**config.mk**
```make
export PLATFORM = ihp-sg13g2
export DESIGN_NAME = hazard_fwd_ctrl
export DESIGN_NICKNAME = d
export VERILOG_FILES = /design/src/rtl/rv_pkg.sv /design/src/rtl/fwd_match.sv /design/src/rtl/hazard_fwd_ctrl.sv
export SDC_FILE = /design/constraint.sdc
export NUM_CORES = 1
export LEC_CHECK = 0
export BUFFER_PORTS_ARGS = -buffer_cell sg13g2_buf_2
export CAP_MARGIN = 10
export CORE_MARGIN = 18
export CORE_UTILIZATION = 35
export CTS_BUF_LIST = sg13g2_buf_4 sg13g2_buf_8
export DETAILED_ROUTE_END_ITERATION = 8
export HOLD_SLACK_MARGIN = 0.06
export PLACE_DENSITY_LB_ADDON = 0.3
export SYNTH_ARGS = -nofsm -noshare
export SYNTH_HDL_FRONTEND = slang
export SYNTH_SLANG_ARGS = --single-unit
```
**constraint.sdc**
```tcl
create_clock -name clk -period 1.4 [get_ports clk]
set_input_delay 0 -clock clk [delete_from_list [all_inputs] [get_ports clk]]
set_output_delay 0 -clock clk [all_outputs]
set_load 0.02 [all_outputs]
```
**src/rtl/rv_pkg.sv**
```systemverilog
// ---------------------------------------------------------------------------
// rv_pkg
// Types and constants shared by the RV32I pipeline control blocks.
//   fwd_sel_e     : EX operand forwarding select encoding
//   slot_t        : per-stage destination-tracking record
//   hazard_act_e  : resolved pipeline-control action for the current cycle
//   is_producer() : true when a slot will write a forwardable result
// ---------------------------------------------------------------------------
package rv_pkg;

   localparam int REG_AW = 5;

   // Operand mux select: register file, WB-stage result, MEM-stage ALU result.
   typedef enum logic [1:0] {
      FWD_RF  = 2'b00,
      FWD_WB  = 2'b01,
      FWD_MEM = 2'b10
   } fwd_sel_e;

   // Destination tracking for one in-flight instruction.
   typedef struct packed {
      logic              valid;
      logic [REG_AW-1:0] rd;
      logic              regwrite;
      logic              memread;
   } slot_t;

   localparam slot_t SLOT_EMPTY = '{valid: 1'b0, rd: '0, regwrite: 1'b0, memread: 1'b0};

   // Pipeline-control decision, listed from highest to lowest priority.
   typedef enum logic [1:0] {
      ACT_NONE,
      ACT_HOLD,
      ACT_REDIRECT,
      ACT_LOAD_USE
   } hazard_act_e;

   // x0 is hard-wired to zero, so a write to it never produces a value.
   function automatic logic is_producer(input slot_t s);
      return s.valid && s.regwrite && (s.rd != '0);
   endfunction

endpackage

```
**src/rtl/fwd_match.sv**
```systemverilog
// ---------------------------------------------------------------------------
// fwd_match
// Forwarding and load-use detection for one ID-stage source operand.
//   rs        in  source register number
//   use_rs    in  the ID instruction actually reads rs
//   ex_slot   in  tracking record of the instruction now in EX
//   mem_slot  in  tracking record of the instruction now in MEM
//   fwd_sel   out select to latch for this operand when it enters EX
//   load_use  out the EX instruction is a load whose result rs needs
// ---------------------------------------------------------------------------
module fwd_match
   import rv_pkg::*;
(
   input  logic [REG_AW-1:0] rs,
   input  logic              use_rs,
   input  slot_t             ex_slot,
   input  slot_t             mem_slot,
   output fwd_sel_e          fwd_sel,
   output logic              load_use
);

   logic ex_hit;
   logic mem_hit;

   // The memread flag of the MEM slot does not matter here: by the time a
   // load reaches MEM its data is on the WB-stage result path.
   logic unused_mem_memread;
   assign unused_mem_memread = mem_slot.memread;

   assign ex_hit  = use_rs && is_producer(ex_slot)  && (ex_slot.rd  == rs);
   assign mem_hit = use_rs && is_producer(mem_slot) && (mem_slot.rd == rs);

   // The instruction now in EX will be in MEM when the consumer reaches EX,
   // so it is the newest producer and takes priority over the MEM slot.
   always_comb begin
      // NOTE: every output of a combinational block gets a default first so
      // that no path through the if/else leaves it unassigned (latch).
      fwd_sel = FWD_RF;
      if (ex_hit) begin
         fwd_sel = FWD_MEM;
      end else if (mem_hit) begin
         fwd_sel = FWD_WB;
      end
   end

   // A load's data only exists after MEM, so a dependent instruction right
   // behind it must wait one cycle. Writes to x0 never create a hazard.
   assign load_use = use_rs && ex_slot.valid && ex_slot.memread &&
                     (ex_slot.rd != '0) && (ex_slot.rd == rs);

endmodule

```
**src/rtl/hazard_fwd_ctrl.sv**
```systemverilog
// ---------------------------------------------------------------------------
// hazard_fwd_ctrl
// Hazard and forwarding controller for the 5-stage RV32I pipeline. Shadows
// the destination of every in-flight instruction (EX/MEM/WB), registers the
// EX operand forwarding selects, and drives stall/flush/bubble for load-use
// hazards and EX-resolved redirects.
//   clk, rst                      pipeline clock, synchronous active-high reset
//   hold                          global freeze; all state holds
//   id_valid, id_rs1/2, id_use_rs1/2, id_rd, id_regwrite, id_memread
//                                 decoded ID-stage instruction
//   ex_redirect                   taken branch/jump resolved in EX
//   stall                         hold PC and IF/ID (combinational)
//   flush_id                      squash IF/ID (combinational)
//   bubble_ex                     load NOP into ID/EX (combinational)
//   fwd_a, fwd_b                  registered EX operand selects
//   stall_cnt, flush_cnt          load-use stall cycles / redirects taken
// ---------------------------------------------------------------------------
module hazard_fwd_ctrl
   import rv_pkg::*;
#(
   parameter int CNT_W = 32
) (
   input  logic              clk,
   input  logic              rst,
   input  logic              hold,
   input  logic              id_valid,
   input  logic [REG_AW-1:0] id_rs1,
   input  logic [REG_AW-1:0] id_rs2,
   input  logic              id_use_rs1,
   input  logic              id_use_rs2,
   input  logic [REG_AW-1:0] id_rd,
   input  logic              id_regwrite,
   input  logic              id_memread,
   input  logic              ex_redirect,
   output logic              stall,
   output logic              flush_id,
   output logic              bubble_ex,
   output logic [1:0]        fwd_a,
   output logic [1:0]        fwd_b,
   output logic [CNT_W-1:0]  stall_cnt,
   output logic [CNT_W-1:0]  flush_cnt
);

   slot_t       id_slot;
   slot_t       ex_next;
   slot_t       ex_slot;
   slot_t       mem_slot;
   slot_t       wb_slot;
   fwd_sel_e    sel_a;
   fwd_sel_e    sel_b;
   fwd_sel_e    fwd_a_q;
   fwd_sel_e    fwd_b_q;
   logic        hit_a;
   logic        hit_b;
   logic        load_use;
   hazard_act_e act;

   // -------------------------------------------------------------------------
   // Per-operand forwarding / load-use detection
   // -------------------------------------------------------------------------
   fwd_match u_match_rs1 (
      .rs       (id_rs1),
      .use_rs   (id_use_rs1),
      .ex_slot  (ex_slot),
      .mem_slot (mem_slot),
      .fwd_sel  (sel_a),
      .load_use (hit_a)
   );

   fwd_match u_match_rs2 (
      .rs       (id_rs2),
      .use_rs   (id_use_rs2),
      .ex_slot  (ex_slot),
      .mem_slot (mem_slot),
      .fwd_sel  (sel_b),
      .load_use (hit_b)
   );

   assign load_use = id_valid && (hit_a || hit_b);

   // -------------------------------------------------------------------------
   // Control priority: a freeze beats everything; a redirect squashes the
   // consumer anyway, so it beats load-use.
   // -------------------------------------------------------------------------
   always_comb begin
      act = ACT_NONE;
      if (hold) begin
         act = ACT_HOLD;
      end else if (ex_redirect) begin
         act = ACT_REDIRECT;
      end else if (load_use) begin
         act = ACT_LOAD_USE;
      end
   end

   always_comb begin
      stall     = 1'b0;
      flush_id  = 1'b0;
      bubble_ex = 1'b0;
      unique case (act)
         ACT_HOLD: begin
            // Freeze: nothing moves, so nothing needs to be bubbled.
            stall = 1'b1;
         end
         ACT_REDIRECT: begin
            // Squash the two wrong-path instructions in IF/ID and ID/EX.
            flush_id  = 1'b1;
            bubble_ex = 1'b1;
         end
         ACT_LOAD_USE: begin
            // Keep the consumer in ID one cycle and send a bubble behind the load.
            stall     = 1'b1;
            bubble_ex = 1'b1;
         end
         default: ;
      endcase
   end

   // -------------------------------------------------------------------------
   // Next EX slot
   // -------------------------------------------------------------------------
   always_comb begin
      id_slot = '{valid: id_valid, rd: id_rd, regwrite: id_regwrite, memread: id_memread};
      ex_next = id_slot;
      if (bubble_ex || !id_valid) begin
         ex_next = SLOT_EMPTY;
      end
   end

   // The WB slot is tracked so the shadow pipeline mirrors the real one, but
   // nothing reads it: a WB-stage producer is bypassed inside the register
   // file, so an ID consumer selects the register file path.
   logic unused_wb;
   assign unused_wb = ^wb_slot;

   // -------------------------------------------------------------------------
   // Shadow slots, select registers and counters
   // -------------------------------------------------------------------------
   always_ff @(posedge clk) begin
      if (rst) begin
         ex_slot   <= SLOT_EMPTY;
         mem_slot  <= SLOT_EMPTY;
         wb_slot   <= SLOT_EMPTY;
         fwd_a_q   <= FWD_RF;
         fwd_b_q   <= FWD_RF;
         stall_cnt <= '0;
         flush_cnt <= '0;
      end else if (!hold) begin
         // NOTE: non-blocking assignments make the slot shift read the old
         // value of every stage, so the three stages advance together.
         wb_slot  <= mem_slot;
         mem_slot <= ex_slot;
         ex_slot  <= ex_next;
         // A bubble entering EX must not steer the operand muxes.
         fwd_a_q  <= ex_next.valid ? sel_a : FWD_RF;
         fwd_b_q  <= ex_next.valid ? sel_b : FWD_RF;
         if (act == ACT_LOAD_USE) begin
            stall_cnt <= stall_cnt + CNT_W'(1);
         end
         if (act == ACT_REDIRECT) begin
            flush_cnt <= flush_cnt + CNT_W'(1);
         end
      end
   end

   assign fwd_a = fwd_a_q;
   assign fwd_b = fwd_b_q;

endmodule

```
==> metrics.txt, run 1 <==
die area 0.0348 mm2; overall die height between 150 and 200 um; Detailed Routing Iterations Pass 1 4; wire per inst ~22 um; Mapped Cells 470; CTS tree built; # port buffers 94; Layout area overhead 36.6%; via count 3930; share of the synthesized area in the top cell type 0.513; Power Dens Cells 461 mW/mm2; final instance area 0.0108 mm2; Setup CP Type reg2reg; routability congestion estimate 0.519; DRT Wirelength 16.7 mm; Rows 39; cell taking the most area after synthesis dfrbpq_1; # Taps 0; hold path start id_rs2[4]; CTS Buf Count 17; Die Wd 186 um; Clk Latency, worst-skew pair 230 ps; Cell Count, Final, Fillers Out 752; core area 0.0221 mm2; RSZ-0062 raised after global routing true; failing checks max-fanout violations; Clock Skew 3.99 ps; placed instance count 695; # setup viols final 0; Residual DRC 0; post-synthesis simple-gate area fraction 0.265; Tmin final 1350 ps; # IOs between 90 and 100; r2r setup slk between 40 and 50 ps; Synth Area per Inst 16.9 um2; worst min path class in2reg; Mapped Area approximately 0.008 mm2; Primary FF master, synth dfrbpq_1; Endpoint, Worst Hold fwd_b[0]; mux cell area share after synthesis 0; htree depth 4; Routed Antenna Nets 0; CTS Buffer Depth 2; Remaining Overflow, GRT 0; vias in the first global route 3983; crit-path max FO 7; share of cells above drive strength 1 0.215; post-DP HPWL 13.0 mm; Tightest Pin Transition just under 300 ps; Final Util 0.490; 1st-iter DRT viols 202; Worst Setup End Kind register; Distinct cells, synth 29; Crit path arrival time approximately 1500 ps; Critical R2R Launch stall_cnt[3]; Area contributors post-synth dfrbpq_1 51%, xnor2_1 8.4%, nor2_1 6.0%, xor2_1 5.7%, nand2_1 3.8%; max_slew headroom 0.884; clock-pin slew on the worst setup and hold paths 30 ps; Compound-Gate Fraction of Synth Area 0.0375; leak pwr 754 nW; f_max 0.741 GHz; worst hold path stage count 5; root buffer cell buf_8; max_cap viols 0; Antenna Cells 0; first-pass GRT wire length 25.8 mm; maximum VDD drop 6770 uV; xor/xnor share of the synthesized area 0.141; final count of hold timing violations 0; largest family of logic cells by synthesized area simple AND/OR/NAND/NOR gates; DP Area 0.00974 mm2; Slew Viols, Final 0; Seq cells post-synth 83; overall routing resource usage 0.0658; Period Utilization, post-route 0.964; clock sinks a little over 80; RR Endpoint stall_cnt[26]; Worst Reg-to-Reg Cells 9; largest net degree at the start of global routing 17; CP startpoint kind register; number of antenna violations at the first check in global routing 0; Nets roughly 770; routed vias/inst 5.23; Total Power 4.99 mW; Critical Path RT 1520 ps; Seq/Total Area, Yosys 0.513; max-fanout violation count 1; Starting Density 0.359; Synth Warn # 1; outcome complete, but fails checks
## through the flow
step	setup WS (ps)	TNS, ps	hold slack, ps
2_1_floorplan	37.5	0	110
3_3_place_gp	-15.0	-15.0	182
3_5_place_dp	-57.3	-112	184
4_1_cts	1.13	0	75.8
5_1_grt	-32.0	-154	89.0
6_report	49.9	0	91.2
## critical path, stage by stage (launching register included)
cell and delay (ps):
dfrbpq_1 190, nand4_1 120, buf_4 110, buf_1 80, nor3_1 170, nand2_1 100
buf_4 110, nor4_1 170, xnor2_1 130, nor2_1 50
## kinds of logic after synthesis
logic type / after synthesis
AND/OR/NAND/NOR: 234
flip-flops: 83
XOR/XNOR: 77
buffers and inverters: 44
AO/OA/AOI/OAI: 31
other: 1
## sequential cells by signal, summed over array words and instances, names as in the netlist
signal and flops:
ex_slot 8, flush_cnt 32, fwd_a 2, stall_cnt 32
mem_slot 7, fwd_b 2
## repair_timing
action	in CTS	in global routing
gates resized for setup	9	37
hold buffers	12	0
setup buffers	0	15
hold endpoints to repair	11	0
setup endpoints to repair	15	40
pin swaps	1	19
## power by group
| part | switching [mW] | internal, mW |
|---|---|---|
| registers | 0.00710 | 3.22 |
| logic | 0.112 | 0.0864 |
| clock network | 0.646 | 0.912 |
## area by class of cell
cell class | instances | area, um2
tie cells | 83 | 602
repair buffers | 193 | 1880
fillers | 1296 | 11300
clock inverters | 13 | 70.8
inverters | 21 | 114
flip-flops and latches | 83 | 4080
clock buffers | 17 | 401
multi-input cells | 342 | 3670
## Yosys cell counts (3+ instances only)
cell type	instances
a21o_1	4
a21oi_1	13
and2_1	8
and3_1	5
and4_1	3
buf_1	20
dfrbpq_1	83
inv_1	21
nand2_1	42
nand2b_1	9
nand3_1	24
nand4_1	18
nor2_1	66
nor2b_1	5
nor3_1	15
nor4_1	23
nor4_2	3
o21ai_1	13
or2_1	7
or3_1	4
xnor2_1	46
xor2_1	31
## worst max path at each step
stage | cells past startpoint | from | slack [ps] | to
floorplan | 6 | flush_cnt[0] | 40 | flush_cnt[30]
global placement | 8 | ex_slot[3] | -10 | stall_cnt[7]
detailed placement | 8 | ex_slot[3] | -60 | stall_cnt[10]
CTS | 8 | ex_slot[3] | 1 | stall_cnt[10]
global route | 9 | ex_slot[2] | -30 | stall
finish | 9 | stall_cnt[3] | 50 | stall_cnt[26]
## metal layers
layer,up-vias,wire length (um),GRT usage
Metal1,2112,-,-
Metal2,1741,9220,0.172
Metal4,0,404,0
Metal5,-,0,0
Metal3,77,7070,0.0991
## cells in the final DEF (no fill, tap or decap)
master	count
a21oi_1	13
nor2_2	3
nor2b_1	5
nor3_1	14
or2_1	7
nor4_2	16
nand2b_1	9
inv_1	34
buf_8	22
o21ai_1	13
xnor2_1	46
nor4_1	10
nand4_1	18
and4_1	3
or3_1	4
nor3_2	1
a22oi_1	1
dfrbpq_2	9
and2_2	1
nand2_1	42
and2_1	7
tiehi	83
nor2b_2	1
or4_1	1
buf_4	10
dlygate4sd3_1	12
buf_1	67
dfrbpq_1	74
xor2_1	31
nor2_1	63
buf_16	1
buf_2	98
a21o_1	4
and3_1	5
nand3_1	24
Note: power is estimated with default switching activity, not from simulation.
==> run 2: changes to the inputs <==
==> constraint.sdc (replaced) <==
create_clock -name clk -period 1.47 [get_ports clk]
set_input_delay 0 -clock clk [delete_from_list [all_inputs] [get_ports clk]]
set_output_delay 0 -clock clk [all_outputs]
set_load 0.02 [all_outputs]
==> run 2 against run 1 <==
  * Register-to-register slack better by 40 ps
  * Largest power group unchanged
  * Combinational power shrank 10%
  * Via count shrank 3.7%
  * Non-clock buffer count decreased by 14
  * Total power shrank 5.3%
  * Cell count decreased by 1.9%
  * The flow still finishes with violations (max-fanout violations)
  * Sequential power fell by 5%
  * Global-route usage fell by 0.50 points
==> metrics.txt, run 2 (same netlist as run 1, synthesis figures left out) <==
Clock Skew 3.78 ps; via count 3786; failing checks max-fanout violations; Period Utilization, post-route 0.940; post-DP HPWL 12.2 mm; crit-path max FO 7; maximum VDD drop 21300 uV; Power Dens Cells 449 mW/mm2; RSZ-0062 raised after global routing true; Residual DRC 0; Metal2 WL 8.63 mm; RR Endpoint stall_cnt[14]; # setup viols final 0; CP startpoint ex_slot[3]; CP startpoint kind register; Layout area overhead 32.8%; htree depth 4; clock sinks 83; overall routing resource usage 0.0608; # IOs 95; wire length on Metal3 just under 7 mm; commonest non-fill, non-tap cell in the layout buf_2; root buffer cell buf_8; Tightest Pin Transition 303 ps; worst min path class in2reg; Detailed Routing Iterations Pass 1 4; f_max slightly above 0.7 GHz; Starting Density 0.359; Layout fillers 1353; Clk Latency, worst-skew pair roughly 230 ps; number of antenna violations at the first check in global routing 0; Routed Antenna Nets 0; CTS tree built; max-fanout violation count 1; power share of the clock group 0.311; vias in the first global route 3803; sw power 709 uW; Critical Path RT 1580 ps; DRT Wirelength roughly 16 mm; max_cap viols 0; die area 0.0348 mm2; routability congestion estimate 0.527; Setup CP Type reg2reg; WL Metal4 313 um; CTS Buffer Depth 2; CTS Buf Count 17; placed instance count 682; crit path to stall_cnt[14]; largest net degree at the start of global routing 17; Slew Viols, Final 0; first-pass GRT wire length 24.1 mm; logic gate share of total power 0.038; overall die height 186 um; Setup WS pre-CTS 5.00 ps; Remaining Overflow, GRT 0; commonest non-fill, non-tap cells in the layout 101 x buf_2, 83 x tiehi, 78 x dfrbpq_1; # port buffers 94; wire per inst 21.3 um; sequential power share 0.652; routed vias/inst 5.13; DR top layer Metal5; Die Wd 186 um; Setup TNS 0 ps; 1st-iter DRT viols 210; Crit path arrival time 1490 ps; Switching Share 0.150; Cell Count, Final, Fillers Out 738; P_int 4.02 mW; Total Power 4.73 mW; Worst Reg-to-Reg Cells 8; max_slew headroom 0.879; Nets 751; r2r setup slk 90 ps; outcome complete, but fails checks; Worst Setup End Kind register; Top Registers flush_cnt (32), stall_cnt (32), ex_slot (8); setup ws final roughly 89 ps; Antenna Cells 0; Critical R2R Launch ex_slot[3]; clock-pin slew on the worst setup and hold paths 30 ps; # Taps 0; hold slack between 60 and 70 ps; share of cells above drive strength 1 0.194; leak pwr 763 nW; final count of hold timing violations 0; Rows 39; Tmin final 1380 ps; core area 0.0221 mm2
[run 2: cell count changes in the layout (fill, tap and decap cells not counted), sizes merged]
| cell | change |
|---|---|
| buf | -12 |
| dlygate4sd3 | -2 |
[run 2: stage by stage]
| stage | area [um2] | util |
|---|---|---|
| 2_1_floorplan | 8520 | - |
| 3_3_place_gp | 9610 | 0.435 |
| 3_5_place_dp | 9610 | 0.435 |
| 4_1_cts | 10300 | 0.466 |
| 5_1_grt | 10500 | 0.477 |
| 6_report | 10500 | 0.477 |
[run 2: worst min path at each step]
| stage | from | endpoint | slack, ps | cells after the start |
|---|---|---|---|---|
| after floorplan | id_memread | ex_slot[0] | 110 | 2 |
| after global placement | id_rd[0] | ex_slot[2] | 180 | 3 |
| after detailed placement | id_rd[0] | ex_slot[2] | 180 | 3 |
| after CTS | rst | ex_slot[7] | 70 | 4 |
| after global routing | id_rs1[1] | fwd_a[0] | 60 | 4 |
| final | id_rs1[1] | fwd_a[0] | 60 | 4 |
[run 2: worst max-delay path: stages, from the launching register on]
cell	delay (ps)
dfrbpq_2	210
xnor2_1	100
and4_1	200
a22oi_1	90
buf_4	120
buf_1	150
nor4_1	210
xnor2_1	130
nor2_1	50
[run 2: final cells by class]
cell class                 instances  area [um2]  share of cell area
timing repair buffer             179        1640               0.156
clock inverter                    13        70.8             0.00673
clock buffer                      17         401              0.0381
multi-input combinational        342        3610               0.344
tie                               83         602              0.0573
inverter                          21         114              0.0109
sequential                        83        4080               0.387
[run 2: repair_timing]
| item | 4_1_cts | 5_1_grt |
|---|---|---|
| endpoints found under the setup margin | 9 | 25 |
| hold endpoints to repair | 10 | 1 |
| cloned | 0 | 0 |
| pin swaps | 1 | 18 |
| gates resized for setup | 6 | 17 |
| hold buffers | 11 | 1 |
| setup buffers | 0 | 16 |
[run 2: power by group through the flow]
stage	Combinational [mW]	Sequential, mW	Clock (mW)
finish	0.178	3.08	1.47
global route	0.198	3.08	1.60
global placement	0.147	3.11	0
floorplan	0.0957	3.11	0
detailed placement	0.148	3.11	0
CTS	0.166	3.08	1.51
[run 2: layer usage]
metal   vias up  GRT usage
Metal2     1644      0.156
Metal4        2          0
Metal5        -          0
Metal3       59     0.0942
Metal1     2081          -
==> run 3: changes to the inputs <==
==> constraint.sdc (replaced) <==
create_clock -name clk -period 1.47 [get_ports clk]
set_input_delay 0.147 -clock clk [delete_from_list [all_inputs] [get_ports clk]]
set_output_delay 0.147 -clock clk [all_outputs]
set_load 0.02 [all_outputs]
==> run 3 against run 2 <==
  * The flow still finishes with violations (max-fanout violations)
  * Core utilization rose by 0.11 points
  * Cell count is the same
  * Non-clock buffer count unchanged
  * Critical path type unchanged
==> metrics.txt, run 3 (same netlist as run 1, synthesis figures left out) <==
Final Util 0.478; Worst Setup End Kind register; routability congestion estimate 0.528; commonest non-fill, non-tap cell in the layout buf_2; Switching Share 0.153; via count 3813; Critical R2R Launch ex_slot[4]; RSZ-0062 raised after global routing true; Detailed Routing Iterations Pass 1 4; Tightest Pin Transition ~250 ps; clock sinks 83; Crit path arrival time about 1600 ps; Rows 39; hold slack ~84 ps; failing checks max-fanout violations; Endpoint, Worst Hold ex_slot[3]; Tmin final 1470 ps; share of cells above drive strength 1 0.209; # setup viols final 0; power share of the clock group 0.313; worst min path class in2reg; Routed Antenna Nets 0; largest net degree at the start of global routing 17; overall routing resource usage 0.0633; max_slew headroom 0.900; htree depth 4; leak pwr approximately 760 nW; Top Registers flush_cnt (32), stall_cnt (32), ex_slot (8); sequential power share 0.651; P_int 4.00 mW; Setup CP Type reg2reg; worst hold path stage count 3; RR Endpoint stall_cnt[4]; Slew Viols, Final 0; crit-path max FO 8; CP startpoint kind register; overall die height 186 um; Period Utilization, post-route 0.998; die area 0.0348 mm2; Post-CTS Hold Buffers 0; CTS tree built; DRT Wirelength 16.1 mm; routed vias/inst ~5.2; hold path start id_rd[1]; post-DP HPWL 12.5 mm; r2r setup slk 3 ps; Metal2 WL between 8 and 9 mm; # IOs between 90 and 100; CTS Buf Count 17; Die Wd approximately 190 um; number of antenna violations at the first check in global routing 0; root buffer cell buf_8; # port buffers 94; 1st-iter DRT viols 132; Worst Reg-to-Reg Cells 8; Antenna Cells 0; wire length on Metal3 6.94 mm; final count of hold timing violations 0; Power Dens Cells 448 mW/mm2; WL Metal4 just over 200 um; vias in the first global route 3922; core area 0.0221 mm2; Clock Skew 3.58 ps; Layout area overhead 33.1%; clock-pin slew on the worst setup and hold paths 30 ps; Critical Path RT 1580 ps; logic gate share of total power 0.036; Remaining Overflow, GRT 0; sw power around 720 uW; Nets 751; max-fanout violation count 1; max_cap viols 0; wire per inst roughly 22 um; f_max 0.681 GHz; Clk Latency, worst-skew pair approximately 230 ps; outcome complete, but fails checks; first-pass GRT wire length 24.7 mm; # Taps 0; commonest non-fill, non-tap cells in the layout 104 x buf_2, 83 x tiehi, 79 x dfrbpq_1; Starting Density 0.359; Residual DRC 0; maximum VDD drop 9070 uV; CTS Buffer Depth 2
run 3: cell count changes in the layout (fill, tap and decap cells not counted), sizes merged:
cell | previous run | this run
buf | 186 | 196
dlygate4sd3 | 10 | 0
run 3: layer usage:
layer / vias to the layer above / share of wire / track usage
Metal1: 2079 / - / -
Metal5: - / 0 / 0
Metal2: 1690 / 0.56 / 0.158
Metal3: 44 / 0.43 / 0.101
Metal4: 0 / 0.013 / 0
run 3: final cells by class:
type                            instances  area, um2
Timing Repair Buffer                  179       1620
Fill cell                            1348      11500
Tie cell                               83        602
Clock buffer                           17        401
Clock inverter                         13       70.8
Multi-Input combinational cell        342       3670
Sequential cell                        83       4070
Inverter                               21        114
run 3: how the worst max path moves through the flow:
stage                     to  slack (ps)    startpoint  cells after the start
2_1_floorplan  flush_cnt[30]         110  flush_cnt[0]                      6
3_3_place_gp   stall_cnt[15]          40     id_rs2[1]                      9
3_5_place_dp    stall_cnt[5]         -30     id_rs2[2]                      9
4_1_cts                stall          10    ex_slot[2]                      9
5_1_grt         stall_cnt[4]         -60    ex_slot[4]                      8
6_report        stall_cnt[4]           3    ex_slot[4]                      8
run 3: timing repair:
action                                  CTS  global route
resized for setup                         9            26
endpoints found under the setup margin    9            26
setup buffers                             1            15
pin swaps                                 1            16
run 3: power by group through the flow:
stage	clock [mW]	combinational (mW)	sequential [mW]
after global routing	1.61	0.189	3.07
after CTS	1.53	0.156	3.08
after floorplan	0	0.0957	3.11
after detailed placement	0	0.153	3.11
final	1.48	0.169	3.08
after global placement	0	0.152	3.10
run 3: metrics by stage:
stage          setup slack [ps]  setup TNS (ps)  std cells  power [mW]  instance area (um2)
5_1_grt                   -62.7            -323        738        4.88                10500
4_1_cts                    14.6               0        723        4.76                10200
2_1_floorplan               108               0        552        3.20                 8520
3_5_place_dp              -26.4           -26.4        692        3.26                 9690
6_report                   2.60               0        738        4.73                10500
3_3_place_gp               35.1               0        692        3.26                 9690
run 3: worst max-delay path, stage by stage, from the launching register on:
cell and delay (ps):
dfrbpq_2 210, xor2_1 110, nor4_2 180, a22oi_1 130, buf_8 120, buf_1 180
nor4_1 230, xnor2_1 140, nor2_1 50
